===== src/rtl/sqrt_pipe_ctrl_if.sv =====
// -----------------------------------------------------------------------------
// sqrt_pipe_ctrl_if
//
// Bundles the two buses of the square-root sequencer:
//   * host side   : start_i / radicand_i / hold_i in, busy_o / done_o / err_o /
//                   root_o / rem_o out.
//   * adder side  : en_pipe_o / issue_o / op_a_o / op_b_o / cin_o out to the
//                   shared pipelined carry-lookahead adder, res_valid_i /
//                   res_i / co_i back from its last stage.
//
// Signal names keep the controller's point of view (_i = into controller,
// _o = out of controller) so that both ends read the same way.
//   slave  : the controller (sqrt_pipe_ctrl).
//   master : the environment, i.e. the host plus the adder pipeline.
// -----------------------------------------------------------------------------
interface sqrt_pipe_ctrl_if;
    // Host handshake
    logic        start_i;
    logic [15:0] radicand_i;
    logic        hold_i;
    logic        busy_o;
    logic        done_o;
    logic        err_o;
    logic [7:0]  root_o;
    logic [8:0]  rem_o;

    // Adder pipeline
    logic        en_pipe_o;
    logic        issue_o;
    logic [15:0] op_a_o;
    logic [15:0] op_b_o;
    logic        cin_o;
    logic        res_valid_i;
    logic [15:0] res_i;
    logic        co_i;

    modport slave (
        input  start_i, radicand_i, hold_i,
        input  res_valid_i, res_i, co_i,
        output busy_o, done_o, err_o, root_o, rem_o,
        output en_pipe_o, issue_o, op_a_o, op_b_o, cin_o
    );

    modport master (
        output start_i, radicand_i, hold_i,
        output res_valid_i, res_i, co_i,
        input  busy_o, done_o, err_o, root_o, rem_o,
        input  en_pipe_o, issue_o, op_a_o, op_b_o, cin_o
    );
endinterface


===== src/rtl/sqrt_pipe_ctrl.sv =====
// -----------------------------------------------------------------------------
// sqrt_pipe_ctrl
//
// Sequencer for the digit-by-digit integer square root of a 16-bit radicand.
// Each of the 8 iterations forms the trial subtraction
//     {rem, next two radicand bits} - {root, 2'b01}
// on the shared pipelined adder (A + ~B + 1), waits PIPE_LAT cycles for the
// result, and then shifts one root bit in.  One operation in flight at a time.
//
// Parameters
//   PIPE_LAT    adder latency from issue edge to res_valid_i (1..4).
//
// Ports
//   clk         rising-edge clock.
//   rst         synchronous, active-high reset.
//   bus.slave   host handshake and adder pipeline signals (sqrt_pipe_ctrl_if):
//     start_i     start request, only looked at in IDLE.
//     radicand_i  captured on the accepted start edge.
//     hold_i      global stall: freezes the controller and the adder pipe.
//     busy_o      high in every state except IDLE.
//     done_o      one-cycle pulse; root_o/rem_o are valid in that cycle.
//     err_o       one-cycle pulse; adder result did not arrive in time.
//     root_o      8-bit root, held until the next completed operation.
//     rem_o       9-bit remainder radicand - root^2, held likewise.
//     en_pipe_o   enable for every adder pipeline register (= !hold_i).
//     issue_o     valid token into adder stage 1.
//     op_a_o      adder operand A.
//     op_b_o      adder operand B, already inverted.
//     cin_o       adder carry-in, tied to 1 (subtract).
//     res_valid_i valid token out of the last adder stage.
//     res_i       adder sum.
//     co_i        adder carry-out; 1 means A >= B.
// -----------------------------------------------------------------------------
module sqrt_pipe_ctrl #(
    parameter int PIPE_LAT = 2
) (
    input  logic             clk,
    input  logic             rst,
    sqrt_pipe_ctrl_if.slave  bus
);

    localparam logic [1:0] S_IDLE  = 2'd0;
    localparam logic [1:0] S_ISSUE = 2'd1;
    localparam logic [1:0] S_WAIT  = 2'd2;
    localparam logic [1:0] S_DONE  = 2'd3;

    // to_q counts missed cycles in WAIT; seeing it at PIPE_LAT-1 with no
    // result means this cycle is the PIPE_LAT-th miss.
    localparam logic [2:0] TO_LAST = 3'(PIPE_LAT - 1);
    localparam logic [2:0] IT_LAST = 3'd7;

    // -------------------------------------------------------------------------
    // State
    // -------------------------------------------------------------------------
    logic [1:0]  state_q,    state_d;
    logic [15:0] rad_q,      rad_d;
    logic [8:0]  rem_q,      rem_d;
    logic [7:0]  root_q,     root_d;
    logic [2:0]  it_q,       it_d;
    logic [2:0]  to_q,       to_d;
    logic [7:0]  root_out_q, root_out_d;
    logic [8:0]  rem_out_q,  rem_out_d;
    logic        err_q,      err_d;

    // -------------------------------------------------------------------------
    // Iteration datapath
    // -------------------------------------------------------------------------
    logic [10:0] rem_sh;
    logic [9:0]  trial;
    logic [7:0]  root_nx;
    logic [8:0]  rem_nx;

    assign rem_sh = {rem_q, rad_q[15:14]};
    assign trial  = {root_q, 2'b01};

    // Carry-out set means the trial fits: keep the difference, shift in a 1.
    // Otherwise the shifted remainder stands and a 0 is shifted in.  The
    // remainder never exceeds 2*root, so only the low 9 bits carry content.
    assign root_nx = {root_q[6:0], bus.co_i};
    assign rem_nx  = bus.co_i ? bus.res_i[8:0] : rem_sh[8:0];

    // Upper sum bits are zero for every subtraction the controller consumes.
    logic unused_res_hi;
    assign unused_res_hi = ^bus.res_i[15:9];

    // -------------------------------------------------------------------------
    // Next-state logic
    // -------------------------------------------------------------------------
    always_comb begin
        state_d    = state_q;
        rad_d      = rad_q;
        rem_d      = rem_q;
        root_d     = root_q;
        it_d       = it_q;
        to_d       = to_q;
        root_out_d = root_out_q;
        rem_out_d  = rem_out_q;
        err_d      = 1'b0;

        // A held cycle changes nothing; the whole sequencer simply stretches.
        if (!bus.hold_i) begin
            case (state_q)
                S_IDLE: begin
                    if (bus.start_i) begin
                        rad_d   = bus.radicand_i;
                        rem_d   = '0;
                        root_d  = '0;
                        it_d    = '0;
                        state_d = S_ISSUE;
                    end
                end

                S_ISSUE: begin
                    to_d    = '0;
                    state_d = S_WAIT;
                end

                S_WAIT: begin
                    if (bus.res_valid_i) begin
                        rem_d  = rem_nx;
                        root_d = root_nx;
                        rad_d  = {rad_q[13:0], 2'b00};
                        it_d   = it_q + 3'd1;
                        if (it_q == IT_LAST) begin
                            // Result registers load on the way into DONE so
                            // they are already valid while done_o is high.
                            root_out_d = root_nx;
                            rem_out_d  = rem_nx;
                            state_d    = S_DONE;
                        end else begin
                            state_d = S_ISSUE;
                        end
                    end else begin
                        to_d = to_q + 3'd1;
                        if (to_q == TO_LAST) begin
                            err_d   = 1'b1;
                            state_d = S_IDLE;
                        end
                    end
                end

                S_DONE: begin
                    state_d = S_IDLE;
                end

                default: begin
                    state_d = S_IDLE;
                end
            endcase
        end
    end

    // -------------------------------------------------------------------------
    // Registers
    // -------------------------------------------------------------------------
    always_ff @(posedge clk) begin
        if (rst) begin
            state_q    <= S_IDLE;
            rad_q      <= '0;
            rem_q      <= '0;
            root_q     <= '0;
            it_q       <= '0;
            to_q       <= '0;
            root_out_q <= '0;
            rem_out_q  <= '0;
            err_q      <= 1'b0;
        end else begin
            state_q    <= state_d;
            rad_q      <= rad_d;
            rem_q      <= rem_d;
            root_q     <= root_d;
            it_q       <= it_d;
            to_q       <= to_d;
            root_out_q <= root_out_d;
            rem_out_q  <= rem_out_d;
            err_q      <= err_d;
        end
    end

    // -------------------------------------------------------------------------
    // Outputs
    // -------------------------------------------------------------------------
    // Operands are only meaningful in ISSUE; elsewhere they rest at 0 - 0.
    assign bus.op_a_o    = (state_q == S_ISSUE) ? {5'b0, rem_sh}   : 16'h0000;
    assign bus.op_b_o    = (state_q == S_ISSUE) ? ~{6'b0, trial}   : 16'hFFFF;
    assign bus.cin_o     = 1'b1;
    assign bus.issue_o   = (state_q == S_ISSUE) && !bus.hold_i;
    // The adder keeps running in IDLE so stale tokens drain out.
    assign bus.en_pipe_o = !bus.hold_i;
    assign bus.busy_o    = (state_q != S_IDLE);
    assign bus.done_o    = (state_q == S_DONE);
    assign bus.err_o     = err_q;
    assign bus.root_o    = root_out_q;
    assign bus.rem_o     = rem_out_q;

endmodule


===== src/flat_wrapper.sv =====
// flat-port wrapper written by rule: the top's interface ports become plain ports
module sqrt_pipe_ctrl_flat 
#(
    parameter int PIPE_LAT = 2
)
  (clk, rst, bus_start_i, bus_radicand_i, bus_hold_i, bus_res_valid_i, bus_res_i, bus_co_i, bus_busy_o, bus_done_o, bus_err_o, bus_root_o, bus_rem_o, bus_en_pipe_o, bus_issue_o, bus_op_a_o, bus_op_b_o, bus_cin_o);
  sqrt_pipe_ctrl_if bus_i ();
  input  logic clk;
  input  logic rst;
  input wire logic [$bits(bus_i.start_i)-1:0] bus_start_i;
  input wire logic [$bits(bus_i.radicand_i)-1:0] bus_radicand_i;
  input wire logic [$bits(bus_i.hold_i)-1:0] bus_hold_i;
  input wire logic [$bits(bus_i.res_valid_i)-1:0] bus_res_valid_i;
  input wire logic [$bits(bus_i.res_i)-1:0] bus_res_i;
  input wire logic [$bits(bus_i.co_i)-1:0] bus_co_i;
  output wire logic [$bits(bus_i.busy_o)-1:0] bus_busy_o;
  output wire logic [$bits(bus_i.done_o)-1:0] bus_done_o;
  output wire logic [$bits(bus_i.err_o)-1:0] bus_err_o;
  output wire logic [$bits(bus_i.root_o)-1:0] bus_root_o;
  output wire logic [$bits(bus_i.rem_o)-1:0] bus_rem_o;
  output wire logic [$bits(bus_i.en_pipe_o)-1:0] bus_en_pipe_o;
  output wire logic [$bits(bus_i.issue_o)-1:0] bus_issue_o;
  output wire logic [$bits(bus_i.op_a_o)-1:0] bus_op_a_o;
  output wire logic [$bits(bus_i.op_b_o)-1:0] bus_op_b_o;
  output wire logic [$bits(bus_i.cin_o)-1:0] bus_cin_o;
  assign bus_i.start_i = bus_start_i;
  assign bus_i.radicand_i = bus_radicand_i;
  assign bus_i.hold_i = bus_hold_i;
  assign bus_i.res_valid_i = bus_res_valid_i;
  assign bus_i.res_i = bus_res_i;
  assign bus_i.co_i = bus_co_i;
  assign bus_busy_o = bus_i.busy_o;
  assign bus_done_o = bus_i.done_o;
  assign bus_err_o = bus_i.err_o;
  assign bus_root_o = bus_i.root_o;
  assign bus_rem_o = bus_i.rem_o;
  assign bus_en_pipe_o = bus_i.en_pipe_o;
  assign bus_issue_o = bus_i.issue_o;
  assign bus_op_a_o = bus_i.op_a_o;
  assign bus_op_b_o = bus_i.op_b_o;
  assign bus_cin_o = bus_i.cin_o;
  sqrt_pipe_ctrl #(.PIPE_LAT(PIPE_LAT)) u_core (.clk(clk), .rst(rst), .bus(bus_i));
endmodule

===== config.mk =====
export PLATFORM = ihp-sg13g2
export DESIGN_NAME = sqrt_pipe_ctrl_flat
export DESIGN_NICKNAME = d
export VERILOG_FILES = /design/src/rtl/sqrt_pipe_ctrl_if.sv /design/src/rtl/sqrt_pipe_ctrl.sv /design/src/flat_wrapper.sv
export SDC_FILE = /design/constraint.sdc
export NUM_CORES = 1
export LEC_CHECK = 0
export BUFFER_PORTS_ARGS = -buffer_cell sg13g2_buf_2
export CORE_MARGIN = 17
export CORE_UTILIZATION = 58
export CTS_CLUSTER_DIAMETER = 80
export DETAILED_ROUTE_END_ITERATION = 10
export MAX_ROUTING_LAYER = Metal4
export PLACE_DENSITY_LB_ADDON = 0.08
export SLEW_MARGIN = 5
export SYNTH_ARGS = -nofsm -noshare
export SYNTH_HDL_FRONTEND = slang
export SYNTH_SLANG_ARGS = --single-unit

===== constraint.sdc =====
create_clock -name clk -period 2.29 [get_ports clk]
set_input_delay 0.229 -clock clk [delete_from_list [all_inputs] [get_ports clk]]
set_output_delay 0.229 -clock clk [all_outputs]
set_load 0.005 [all_outputs]

Word level (Yosys, flattened, before mapping)
Cells that the tools add are included.

Add/subtract/negate cells: 2. Multiply operators: 0. Divide/modulo/power cells: 0. $lt $le $gt $ge: 0. Eq/ne operators: 9. Shifts and indexed selects: 0. Muxes and demuxes: 23. Bitwise gates (word level): 3. Reduce and logical (&&, ||, !) cells: 11.

Operator list (number): 16-bit 2-to-1 mux (3); 16-bit case mux with 2 select lines (1); 9-bit 2-to-1 mux (3); 9-bit case mux with 2 select lines (1); 8-bit 2-to-1 mux (2); 10-bit NOT with 16-bit output (1); 8-bit case mux with 2 select lines (1); 3-bit case mux with 2 select lines (2); 11-bit 2-to-1 mux (1); 3-bit 2-to-1 mux (3); 2-bit 2-to-1 mux (4); 2-bit case mux with 4 select lines (1); 4-bit AND reduction (2); 3-bit by 1-bit adder with 3-bit output (second input constant) (2); 2-bit inequality test (second input constant) (3); 3-bit AND reduction (2); 2-bit nonzero test (3); 2-bit equality test (second input constant) (2); 4-bit OR reduction (1); 3-bit by 1-bit equality test with 1-bit output (second input constant) (1); 3-bit equality test (second input constant) (1); 3-bit by 2-bit inequality test with 1-bit output (second input constant) (1); 2-bit by 1-bit equality test with 1-bit output (second input constant) (1); 2-bit logical NOT (1); 4 further kinds (5).

Register bits: 59. Latch bits: 0. RAM bits: 0. Memory bits (read-only): 0. Bits of input ports: 38. Word-level logic and storage cells: 57. Memories: 0.

Logic depth before layout (Yosys ltp)
Gate-level depths: netlist (run 1).

Depth in word-level cells: 4. Mapped depth: 8. Depth with buffers taken out: 4.

Worst setup path after synthesis (run 1)
OpenSTA, ideal clock, no wires.

Path kind: input -> register. From: in bus_res_valid_i. To: reg u_core.rem_out_q[3], in the netlist u_core.bus.rem_o[3]. Setup time: 0.126 ns. Arrival time: 0.877 ns. Required time: 2.164 ns. Slack: 1.287 ns. Stages: 7. Path through: buf_8 -> and3_2 -> and4_1 -> buf_8 -> buf_16 -> nor2_2 -> nor3_2.

Longest elaborated chain between the ends: 1.

Ends and longest elaborated chain: start: declaration (line flat_wrapper.sv:13) `input wire logic [$bits(bus_i.res_valid_i)-1:0] bus_res_valid_i;`; 4-bit AND reduction (no line); end signal: assignment (line sqrt_pipe_ctrl.sv:175) `rem_out_q <= rem_out_d;`; end: declaration (line sqrt_pipe_ctrl.sv:62) `logic [8:0] rem_out_q, rem_out_d;`.

No other way between the ends. A chain may end at the register's enable or synchronous reset.

Worst setup path after layout (run 1)
From: reg u_core.state_q[0]. To: out bus_op_a_o[6].

Longest elaborated chain between the ends: 2.

Ends and longest elaborated chain: start: declaration (line sqrt_pipe_ctrl.sv:55) `logic [1:0] state_q, state_d;`; start signal: assignment (line sqrt_pipe_ctrl.sv:168) `state_q <= state_d;`; 2-bit by 1-bit equality test with 1-bit output (line sqrt_pipe_ctrl.sv:184) `assign bus.op_a_o = (state_q == S_ISSUE) ? {5'b0, rem_sh} : 16'h0000;`; 11-bit 2-to-1 mux (line sqrt_pipe_ctrl.sv:184); end: declaration (line flat_wrapper.sv:23) `output wire logic [$bits(bus_i.op_a_o)-1:0] bus_op_a_o;`.

No other way between the ends.

==> qor.csv, run 1 <==
stage;metric;value;unit
critical_path;CP Capture Type;primary output;
sta;Worst-Margin Slew;0.4109;ns
placed_design;placed cell areas;0.006815;sq mm
synthesis;most frequent cell after synthesis;dfrbpq_1;
sta;RSZ-0062 raised after global routing;no;
floorplanning;die width;135.6;um
synthesis;Most used DFF post-synth;dfrbpq_1;
floorplanning;Tap Count;0;
critical_path;CP required;2.06;ns
layout;diode count;0;
placed_design;placed wire-length estimate;8704;um
critical_path;WP data arrival;1.55;ns
route;Iter 0 DRT Violations;193;
sta;Final Cycle Share;0.7776;
global_routing;pin count of the biggest net entering global routing;17;
sta;Hold Vio Cnt, Final;0;
placed_design;port bufs;72;
synthesis;count of different cell masters after synthesis;34;
synthesis;Synthesis Warnings;1;
clock_tree;post-CTS setup buffer count;0;
route;WL/cell;21.51;um
floorplanning;core area;0.009954;sq mm
floorplanning;Rows;26;
synthesis;Yosys top cell by area;dfrbpq_1;
clock_tree;cts bufs inserted;17;
run;Max-cap violations;0;
sta;Max Freq;561.6;MHz
sta;Slew HR;0.8361;
power;PwrDens;336.3;mW/mm^2
synthesis;Syn Std Cell Area;0.005988;sq mm
outcome;failing checks;fanout limit;
critical_path;R2R Path Start;u_core.state_q[1]$_SDFFE_PP0P_;
critical_path;CP startpoint;u_core.state_q[0]$_SDFFE_PP0P_;
layout;Final Instance Area;0.007234;sq mm
critical_path;Crit Path Class;reg2out;
route;post-route antenna net violation count;0;
power;P_leak;0.2050;uW
sta;endpoints failing setup;0;
clock_tree;CTS tree;done;
global_routing;total gr overflow;0;
sta;Period minus WS final;1.781;ns
route;drt pass-1 iters;4;
route;total wire length;11100;um
placed_design;GP Congestion;0.6550;
global_routing;antenna violations before repair;0;
synthesis;Synth Area per Inst;16.54;sq um
outcome;status;finished, violations left;
min_path;hold_sp;rst;
clock_tree;Post-CTS Hold Fix Bufs;0;
clock_tree;post-cts resize count;0;
power;Peak VDD IR;0.003400;V
sta;final slew viol count;0;
synthesis;sequential share of the synthesized area;0.4827;
layout;area delta synth->final;20.82;%
clock_tree;count of clock tree sinks;59;
synthesis;Cells after Synth;362;
floorplanning;die area;0.01839;sq mm
sta;final setup skew;0.003156;ns
clock_tree;clock latency on the worst-skew pair;0.33;ns
sta;pins over their fanout limit;1;
clock_tree;Root Buffer;buf_4;
route;DR vias/cell;5.182;
clock_tree;H-Tree Depth;4;
clock_tree;CTS max path bufs;2;
synthesis;synth cell count leaders;dfrbpq_1, nor2_1, nand2_1, a21oi_1, nor3_1;
floorplanning;IO Pins;93;
global_routing;first-pass GRT wire length;17580;um
floorplanning;initial core utilization;0.6015;
global_routing;GRT Overall Usage;0.1191;
sta;setup_tns;0;ns
critical_path;crit path launch type;flop;
clock_tree;CTS clk-pin slew, worst paths;0.03;ns
route;Remaining DRCs;0;
synthesis;Synth top area share;0.4827;
critical_path;CP Max Fanout;8;
floorplanning;chip height;135.6;um
layout;Final nets;551;
synthesis;#FFs+latches synth;59;
power;Total Power;2433;uW
global_routing;number of global-route vias before repair;2837;
layout;fraction of layout cells with a size suffix above 1;0.2248;
synthesis;main area contributors after synthesis;dfrbpq_1, mux2_1, nor2_1;
route;via count;2674;
min_path;worst min path class;in2reg;
metal layers:
layer | vias up | GRT usage | wire [um]
Metal5 | - | - | 0
Metal4 | 0 | 0.004091 | 366
Metal3 | 60 | 0.1308 | 4757
Metal1 | 1480 | - | -
Metal2 | 1134 | 0.2189 | 5977
cells by family (layout without fill, tap and decap cells):
group	after synthesis	in the layout	share of synthesized area
and+or+nand+nor	178	178	0.2524
DFF	59	59	0.4827
muxes	24	24	0.07333
other	2	72	0.002424
buffers and inverters	51	135	0.1033
AOI/OAI and AO/OA	48	48	0.08574
area by class of cell:
cell class	instances	area [sq um]
Sequential cell	59	2890
Multi-Input combinational cell	250	2464
Clock inverter	5	27.22
Timing Repair Buffer	105	892.7
Clock buffer	17	391.9
Tie cell	72	522.5
Inverter	8	45.36
Fill cell	479	2720
stage by stage:
stage	hold WS [ns]	instances	utilization	setup slack (ns)
6_report	0.07286	516	0.7268	0.5094
5_1_grt	0.05023	516	0.7268	0.3504
4_1_cts	0.06405	516	0.7268	0.4746
3_5_place_dp	0.2876	494	0.6847	0.8340
3_3_place_gp	0.2849	494	0.6847	0.8340
2_1_floorplan	0.2723	432	-	1.287
state kept, by name, indices dropped and copies added, names as in the netlist:
signal / count
u_core.bus.rem_o: 9
u_core.bus.root_o: 8
u_core.rad_q: 16
u_core.state_q: 2
u_core.to_q: 3
u_core.bus.err_o: 1
u_core.it_q: 3
u_core.root_q: 8
u_core.rem_q: 9
final timing paths:
| check | end | slack, ns | cells after the start |
|---|---|---|---|
| hold / removal | u_core.rad_q[0]$_SDFFE_PP0P_ | 0.07 | 2 |
| setup / recovery | bus_op_a_o[6] | 0.51 | 5 |
| setup reg to reg | u_core.rad_q[5]$_SDFFE_PP0P_ | 0.86 | 7 |
| hold reg to reg | u_core.rem_q[7]$_SDFFE_PP0P_ | 0.30 | 2 |
report_power, final:
part           total, uW  internal, uW  switching, uW
registers           1440          1430           11.7
clock network        827           531            296
logic                165          68.0           97.1
placed cells by master (no fill, tap or decap), types with 5 or more instances in the layout:
cell	synthesis	routed
buf_2	4	72
tiehi	1	67
dfrbpq_1	59	59
nor2_1	52	52
nand2_1	39	39
buf_1	22	33
a21oi_1	24	24
nor3_1	23	23
mux2_1	22	22
nand3_1	21	21
buf_8	11	16
inv_1	7	12
and2_1	12	12
nand2_2	9	9
a21oi_2	8	8
o21ai_1	7	7
nand2b_1	5	5
tielo	1	5
critical path: stages (launching register included):
cell and delay [ns]:
dfrbpq_1 0.27, inv_1 0.17, nor2_1 0.36, buf_1 0.22
and2_1 0.12, buf_2 0.08
Note: power is estimated with default switching activity, not from simulation.
==> run 2: changes to the inputs <==
- CORE_UTILIZATION: 58 -> 54
- clock period: 2.29 -> 1.66 ns (I/O delays scaled with it)
==> run 2 against run 1 <==
  * The run still ends with fanout limit unresolved
  * Setup slack got worse by 0.33 ns
  * Routed wire length increased by 1.1%
  * Flip-flop and latch count unchanged
  * Clock-buffer cell count unchanged
  * Critical path depth increased by 1
  * Register-to-register slack got worse by 0.51 ns
  * Sequential share of layout area decreased by 0.31 points
  * Design area increased by 0.78%
  * Utilization decreased by 4.4 points
  * Clock skew increased by 0.0011 ns
  * Sequential power increased by 38%
  * Largest cell class unchanged
  * Largest power group unchanged
==> qor.csv, run 2 (same netlist as run 1, synthesis figures left out) <==
stage;metric;value;unit;change
clock_tree;clock latency on the worst-skew pair;0.33;ns;about the same
sta;final setup skew;0.004289;ns;+0.001133 ns
route;via count;2748;;+2.8%
layout;Most flops, register;u_core.rad_q;;
clock_tree;H-Tree Depth;4;;unchanged
sta;pins over their fanout limit;1;;unchanged
route;post-route antenna net violation count;0;;unchanged
clock_tree;Post-CTS Hold Fix Bufs;0;;unchanged
power;Peak VDD IR;0.006068;V;+78%
sta;Max Freq;676.1;MHz;
layout;most frequent cells in the layout;buf_2, tiehi, dfrbpq_1;;
floorplanning;Tap Count;0;;unchanged
route;total wire length;11220;um;+1.1%
floorplanning;Rows;27;;+3.8%
global_routing;pin count of the biggest net entering global routing;17;;unchanged
global_routing;number of global-route vias before repair;2877;;+1.4%
layout;fraction of layout cells with a size suffix above 1;0.2275;;+0.002727
sta;endpoints failing setup;0;;unchanged
placed_design;GP Congestion;0.6428;;-1.9%
outcome;failing checks;fanout limit;;
layout;commonest non-fill, non-tap cell in the layout;buf_2;;
critical_path;R2R Setup Slk;0.35;ns;-0.51 ns
sta;Slew HR;0.8905;;+0.05442
critical_path;crit path launch type;flop;;
global_routing;total gr overflow;0;;unchanged
sta;Final Cycle Share;0.8910;;
layout;Util after Layout;0.6826;;-0.04412
min_path;hold path depth;3;;+1
placed_design;placed wire-length estimate;8784;um;+0.92%
clock_tree;Root Buffer;buf_4;;
clock_tree;CTS max path bufs;2;;unchanged
layout;area delta synth->final;21.76;%;
floorplanning;initial core utilization;0.5607;;-0.04088
route;DR vias/cell;5.254;;+1.4%
layout;Final nets;558;;+1.3%
floorplanning;die width;139.3;um;+2.7%
critical_path;CP Capture Type;primary output;;
critical_path;FF-to-FF End;u_core.rad_q[6]$_SDFFE_PP0P_;;
floorplanning;die area;0.01940;sq mm;+5.5%
min_path;hold_sp;bus_radicand_i[0];;
power;PwrDens;461.8;mW/mm^2;+37%
critical_path;WP data arrival;1.31;ns;-0.24 ns
global_routing;first-pass GRT wire length;17920;um;+1.9%
sta;final slew viol count;0;;unchanged
sta;RSZ-0062 raised after global routing;no;;
power;P_leak;0.2495;uW;+22%
critical_path;R2R depth;6;;-1
global_routing;GRT Overall Usage;0.1143;;-0.004776
layout;max reg flops;16;;unchanged
floorplanning;IO Pins;93;;unchanged
min_path;worst-case hold path end point;u_core.rad_q[0]$_SDFFE_PP0P_;;
critical_path;Crit Path Class;reg2out;;
route;Remaining DRCs;0;;unchanged
critical_path;CP required;1.49;ns;-0.57 ns
floorplanning;chip height;139.3;um;+2.7%
placed_design;port bufs;72;;unchanged
floorplanning;core area;0.01068;sq mm;+7.3%
clock_tree;cts bufs inserted;17;;unchanged
clock_tree;post-CTS setup buffer count;0;;unchanged
clock_tree;count of clock tree sinks;59;;unchanged
sta;Period minus WS final;1.479;ns;
min_path;worst min path class;in2reg;;
route;Iter 0 DRT Violations;125;;-35%
sta;Hold Vio Cnt, Final;0;;unchanged
critical_path;R2R Path Start;u_core.state_q[0]$_SDFFE_PP0P_;;
layout;diode count;0;;unchanged
clock_tree;CTS tree;done;;
route;drt pass-1 iters;4;;unchanged
sta;Worst-Margin Slew;0.2745;ns;-0.1365 ns
sta;setup_tns;0;ns;unchanged
clock_tree;CTS clk-pin slew, worst paths;0.03;ns;about the same
critical_path;CP Max Fanout;8;;unchanged
route;WL/cell;21.45;um;-0.27%
global_routing;antenna violations before repair;0;;unchanged
outcome;status;finished, violations left;;
run;Max-cap violations;0;;unchanged
run 2: through the flow:
step | instances | area, sq um | hold slack (ns) | total power [uW] | worst slack [ns]
after floorplan | 432 | 6496 | 0.2723 | 2195 | 0.7115
after global placement | 501 | 6868 | 0.2838 | 2230 | 0.4082
after detailed placement | 501 | 6868 | 0.2904 | 2234 | 0.3849
after CTS | 523 | 7287 | 0.02552 | 3386 | 0.05069
after global routing | 523 | 7290 | 0.02882 | 3485 | 0.03195
final | 523 | 7290 | 0.03198 | 3367 | 0.1810
run 2: metal layers:
layer	GRT usage	wire length (um)	vias up
Metal5	-	0	-
Metal4	0	217	0
Metal3	0.1213	4694	46
Metal2	0.2194	6307	1207
Metal1	-	-	1495
run 2: power by group:
part | switching, uW | internal [uW]
Clock | 413 | 733
Combinational | 136 | 97.6
Sequential | 16.8 | 1970
Total | 566 | 2800
run 2: timing repair:
action / CTS / global route
endpoints found under the hold margin: 0 / 0
resized for setup: 0 / 2
setup endpoints to repair: 0 / 10
run 2: worst max-delay path, stage by stage, from the launching register on:
cell	delay, ns
dfrbpq_1	0.29
inv_2	0.12
nor2_1	0.10
buf_1	0.16
buf_2	0.15
and2_1	0.10
buf_2	0.07
run 2: worst max-delay path by stage:
stage                                         startpoint                             to  slack (ns)  cells after the start
final                     u_core.state_q[0]$_SDFFE_PP0P_                  bus_op_a_o[4]        0.18                      6
after global routing      u_core.state_q[0]$_SDFFE_PP0P_                  bus_op_a_o[9]        0.03                      6
after global placement    u_core.state_q[0]$_SDFFE_PP0P_  u_core.rad_q[11]$_SDFFE_PP0P_        0.41                      6
after floorplan           u_core.state_q[1]$_SDFFE_PP0P_    u_core.it_q[2]$_SDFFE_PP0P_        0.71                      6
after CTS                 u_core.state_q[0]$_SDFFE_PP0P_                  bus_op_a_o[4]        0.05                      6
after detailed placement  u_core.state_q[0]$_SDFFE_PP0P_   u_core.rad_q[6]$_SDFFE_PP0P_        0.38                      6
run 2: cell type report:
class,count,area [sq um]
fill,534,3389
sequential,59,2890
multi-input combinational,250,2464
timing repair buffer,112,947.1
tie,72,522.5
clock buffer,17,391.9
inverter,8,47.17
clock inverter,5,27.22
==> run 3: changes to the inputs <==
- RECOVER_POWER: default -> 25
==> run 3 against run 2 <==
  * The flow still finishes with violations (fanout limit)
  * Clock skew is essentially flat
  * Routed wire length about the same
  * Setup slack better by 0.028 ns
  * Utilization decreased by 0.42 points
  * Combinational power about the same
  * Fmax rose by 2.0%
  * Critical path depth unchanged
  * Power barely moved
  * Clock power about the same
  * Design area shrank 0.62%
  * Highest routed layer unchanged
==> qor.csv, run 3 (same netlist as run 1, synthesis figures left out) <==
stage;metric;value;unit;change
floorplanning;die area;0.01940;sq mm;unchanged
critical_path;most used cell, CP;buf_2;;
layout;Final nets;558;;unchanged
route;WL/cell;21.46;um;about the same
sta;WHS;0.03185;ns;-0.0001280 ns
clock_tree;CTS clk-pin slew, worst paths;0.03;ns;about the same
global_routing;total gr overflow;0;;unchanged
power;P_leak;0.2488;uW;-0.29%
clock_tree;CTS tree;done;;
layout;most frequent cells in the layout;tiehi, dfrbpq_1, buf_2, buf_1, nor2_1;;
critical_path;CP required;1.49;ns;about the same
clock_tree;clock latency on the worst-skew pair;0.33;ns;about the same
floorplanning;Rows;27;;unchanged
route;Iter 0 DRT Violations;153;;+22%
power;PwrDens;464.5;mW/mm^2;+0.59%
global_routing;busiest grt layer;Metal2;;
critical_path;WP data arrival;1.28;ns;-0.03 ns
sta;setup_tns;0;ns;unchanged
route;DR vias/cell;5.222;;-0.62%
global_routing;first-pass GRT wire length;17920;um;unchanged
global_routing;number of global-route vias before repair;2877;;unchanged
critical_path;CP Capture Type;primary output;;
sta;Slew HR;0.8873;;-0.003216
sta;RSZ-0062 raised after global routing;no;;
run;Max-cap violations;0;;unchanged
critical_path;crit path cell chain;inv_2, nor2_1, buf_1, buf_2, and2_1, buf_2;;
global_routing;GRT Overall Usage;0.1143;;unchanged
layout;diode count;0;;unchanged
sta;final slew viol count;0;;unchanged
clock_tree;Root Buffer;buf_4;;
sta;Max Freq;689.3;MHz;+2.0%
layout;Most flops, register;u_core.rad_q;;
sta;Period minus WS final;1.451;ns;-0.02833 ns
placed_design;GP Congestion;0.6428;;unchanged
outcome;status;finished, violations left;;
placed_design;placed wire-length estimate;8784;um;unchanged
clock_tree;post-CTS setup buffer count;0;;unchanged
floorplanning;chip height;139.3;um;unchanged
clock_tree;CTS max path bufs;2;;unchanged
floorplanning;IO Pins;93;;unchanged
route;drt pass-1 iters;4;;unchanged
sta;Worst-Margin Slew;0.2825;ns;+0.008063 ns
critical_path;CP Max Fanout;8;;unchanged
critical_path;crit path launch type;flop;;
sta;endpoints failing setup;0;;unchanged
floorplanning;Tap Count;0;;unchanged
sta;Final Cycle Share;0.8739;;-0.01707
global_routing;GR Util Metal2;0.2194;;unchanged
global_routing;antenna violations before repair;0;;unchanged
route;post-route antenna net violation count;0;;unchanged
global_routing;GRT Metal4 Usage;0;;unchanged
outcome;failing checks;fanout limit;;
floorplanning;initial core utilization;0.5607;;unchanged
critical_path;Crit Path Class;reg2out;;
placed_design;port bufs;72;;unchanged
route;Remaining DRCs;0;;unchanged
power;Peak VDD IR;0.005756;V;-5.1%
floorplanning;die width;139.3;um;unchanged
floorplanning;core area;0.01068;sq mm;unchanged
clock_tree;count of clock tree sinks;59;;unchanged
sta;Hold Vio Cnt, Final;0;;unchanged
clock_tree;H-Tree Depth;4;;unchanged
min_path;worst min path class;in2reg;;
sta;pins over their fanout limit;1;;unchanged
critical_path;slowest cell delay on critical path;0.27;ns;-0.02 ns
global_routing;Metal3 Use GR;0.1213;;unchanged
clock_tree;cts bufs inserted;17;;unchanged
route;total wire length;11220;um;about the same
route;via count;2731;;-0.62%
layout;max reg flops;16;;unchanged
sta;final setup skew;0.004358;ns;+0.00006866 ns
layout;fraction of layout cells with a size suffix above 1;0.1855;;-0.04207
critical_path;CP max-delay cell;dfrbpq_1;;
layout;area delta synth->final;21.00;%;
layout;commonest non-fill, non-tap cell in the layout;tiehi;;
global_routing;pin count of the biggest net entering global routing;17;;unchanged
==> run 3: cell types whose count changed in the layout (fill, tap and decap cells not counted) <==
cell / delta
buf_1: +18
buf_2: -18
inv_1: +1
inv_2: -1
nand2_1: +1
nand2_2: -1
nor2_1: +1
nor2_2: -1
nor2b_1: +1
nor2b_2: -1
==> run 3: per-layer routing <==
layer / share of wire / wire length, um
Metal2: 0.56 / 6314
Metal3: 0.42 / 4707
Metal5: 0 / 0
Metal4: 0.018 / 202
==> run 3: stage by stage <==
step / power (uW) / cell area (sq um) / utilization / setup WS (ns) / instances
after floorplan: 2195 / 6496 / - / 0.7115 / 432
after global placement: 2230 / 6868 / 0.6431 / 0.4082 / 501
after detailed placement: 2234 / 6868 / 0.6431 / 0.3849 / 501
final: 3366 / 7245 / 0.6784 / 0.2093 / 523
after CTS: 3386 / 7287 / 0.6823 / 0.05069 / 523
after global routing: 3483 / 7245 / 0.6784 / 0.05682 / 523
==> run 3: critical path, delay by kind of cell, from the launching register on <==
kind	cells	cell delay [ns]
DFF	1	0.27
and+or+nand+nor	2	0.20
buffers and inverters	4	0.48
==> run 3: layout make-up <==
type	instances	area (sq um)
inverter	8	45.36
tie	72	522.5
fill	549	3435
clock buffer	17	391.9
sequential	59	2890
multi-input combinational	250	2453
clock inverter	5	27.22
timing repair buffer	112	914.5
==> run 3: what timing repair did <==
action                     CTS  global route
setup endpoints to repair    0            10
hold buffers                 0             0
gates resized for setup      0             2
==> run 3: path summary, 6_finish.rpt <==
check / slack [ns] / cells past startpoint / to / from
setup / recovery: 0.21 / 6 / bus_op_a_o[4] / u_core.state_q[0]$_SDFFE_PP0P_
hold / removal: 0.03 / 3 / u_core.rad_q[0]$_SDFFE_PP0P_ / bus_radicand_i[0]
setup reg to reg: 0.30 / 6 / u_core.rad_q[6]$_SDFFE_PP0P_ / u_core.state_q[0]$_SDFFE_PP0P_
hold reg to reg: 0.30 / 2 / u_core.bus.root_o[3]$_SDFFE_PP0P_ / u_core.bus.root_o[3]$_SDFFE_PP0P_
==> run 3: where the power goes <==
group	internal [uW]	total [uW]	switching (uW)
clock	733	1150	414
combinational	96.5	232	135
sequential	1970	1990	16.5
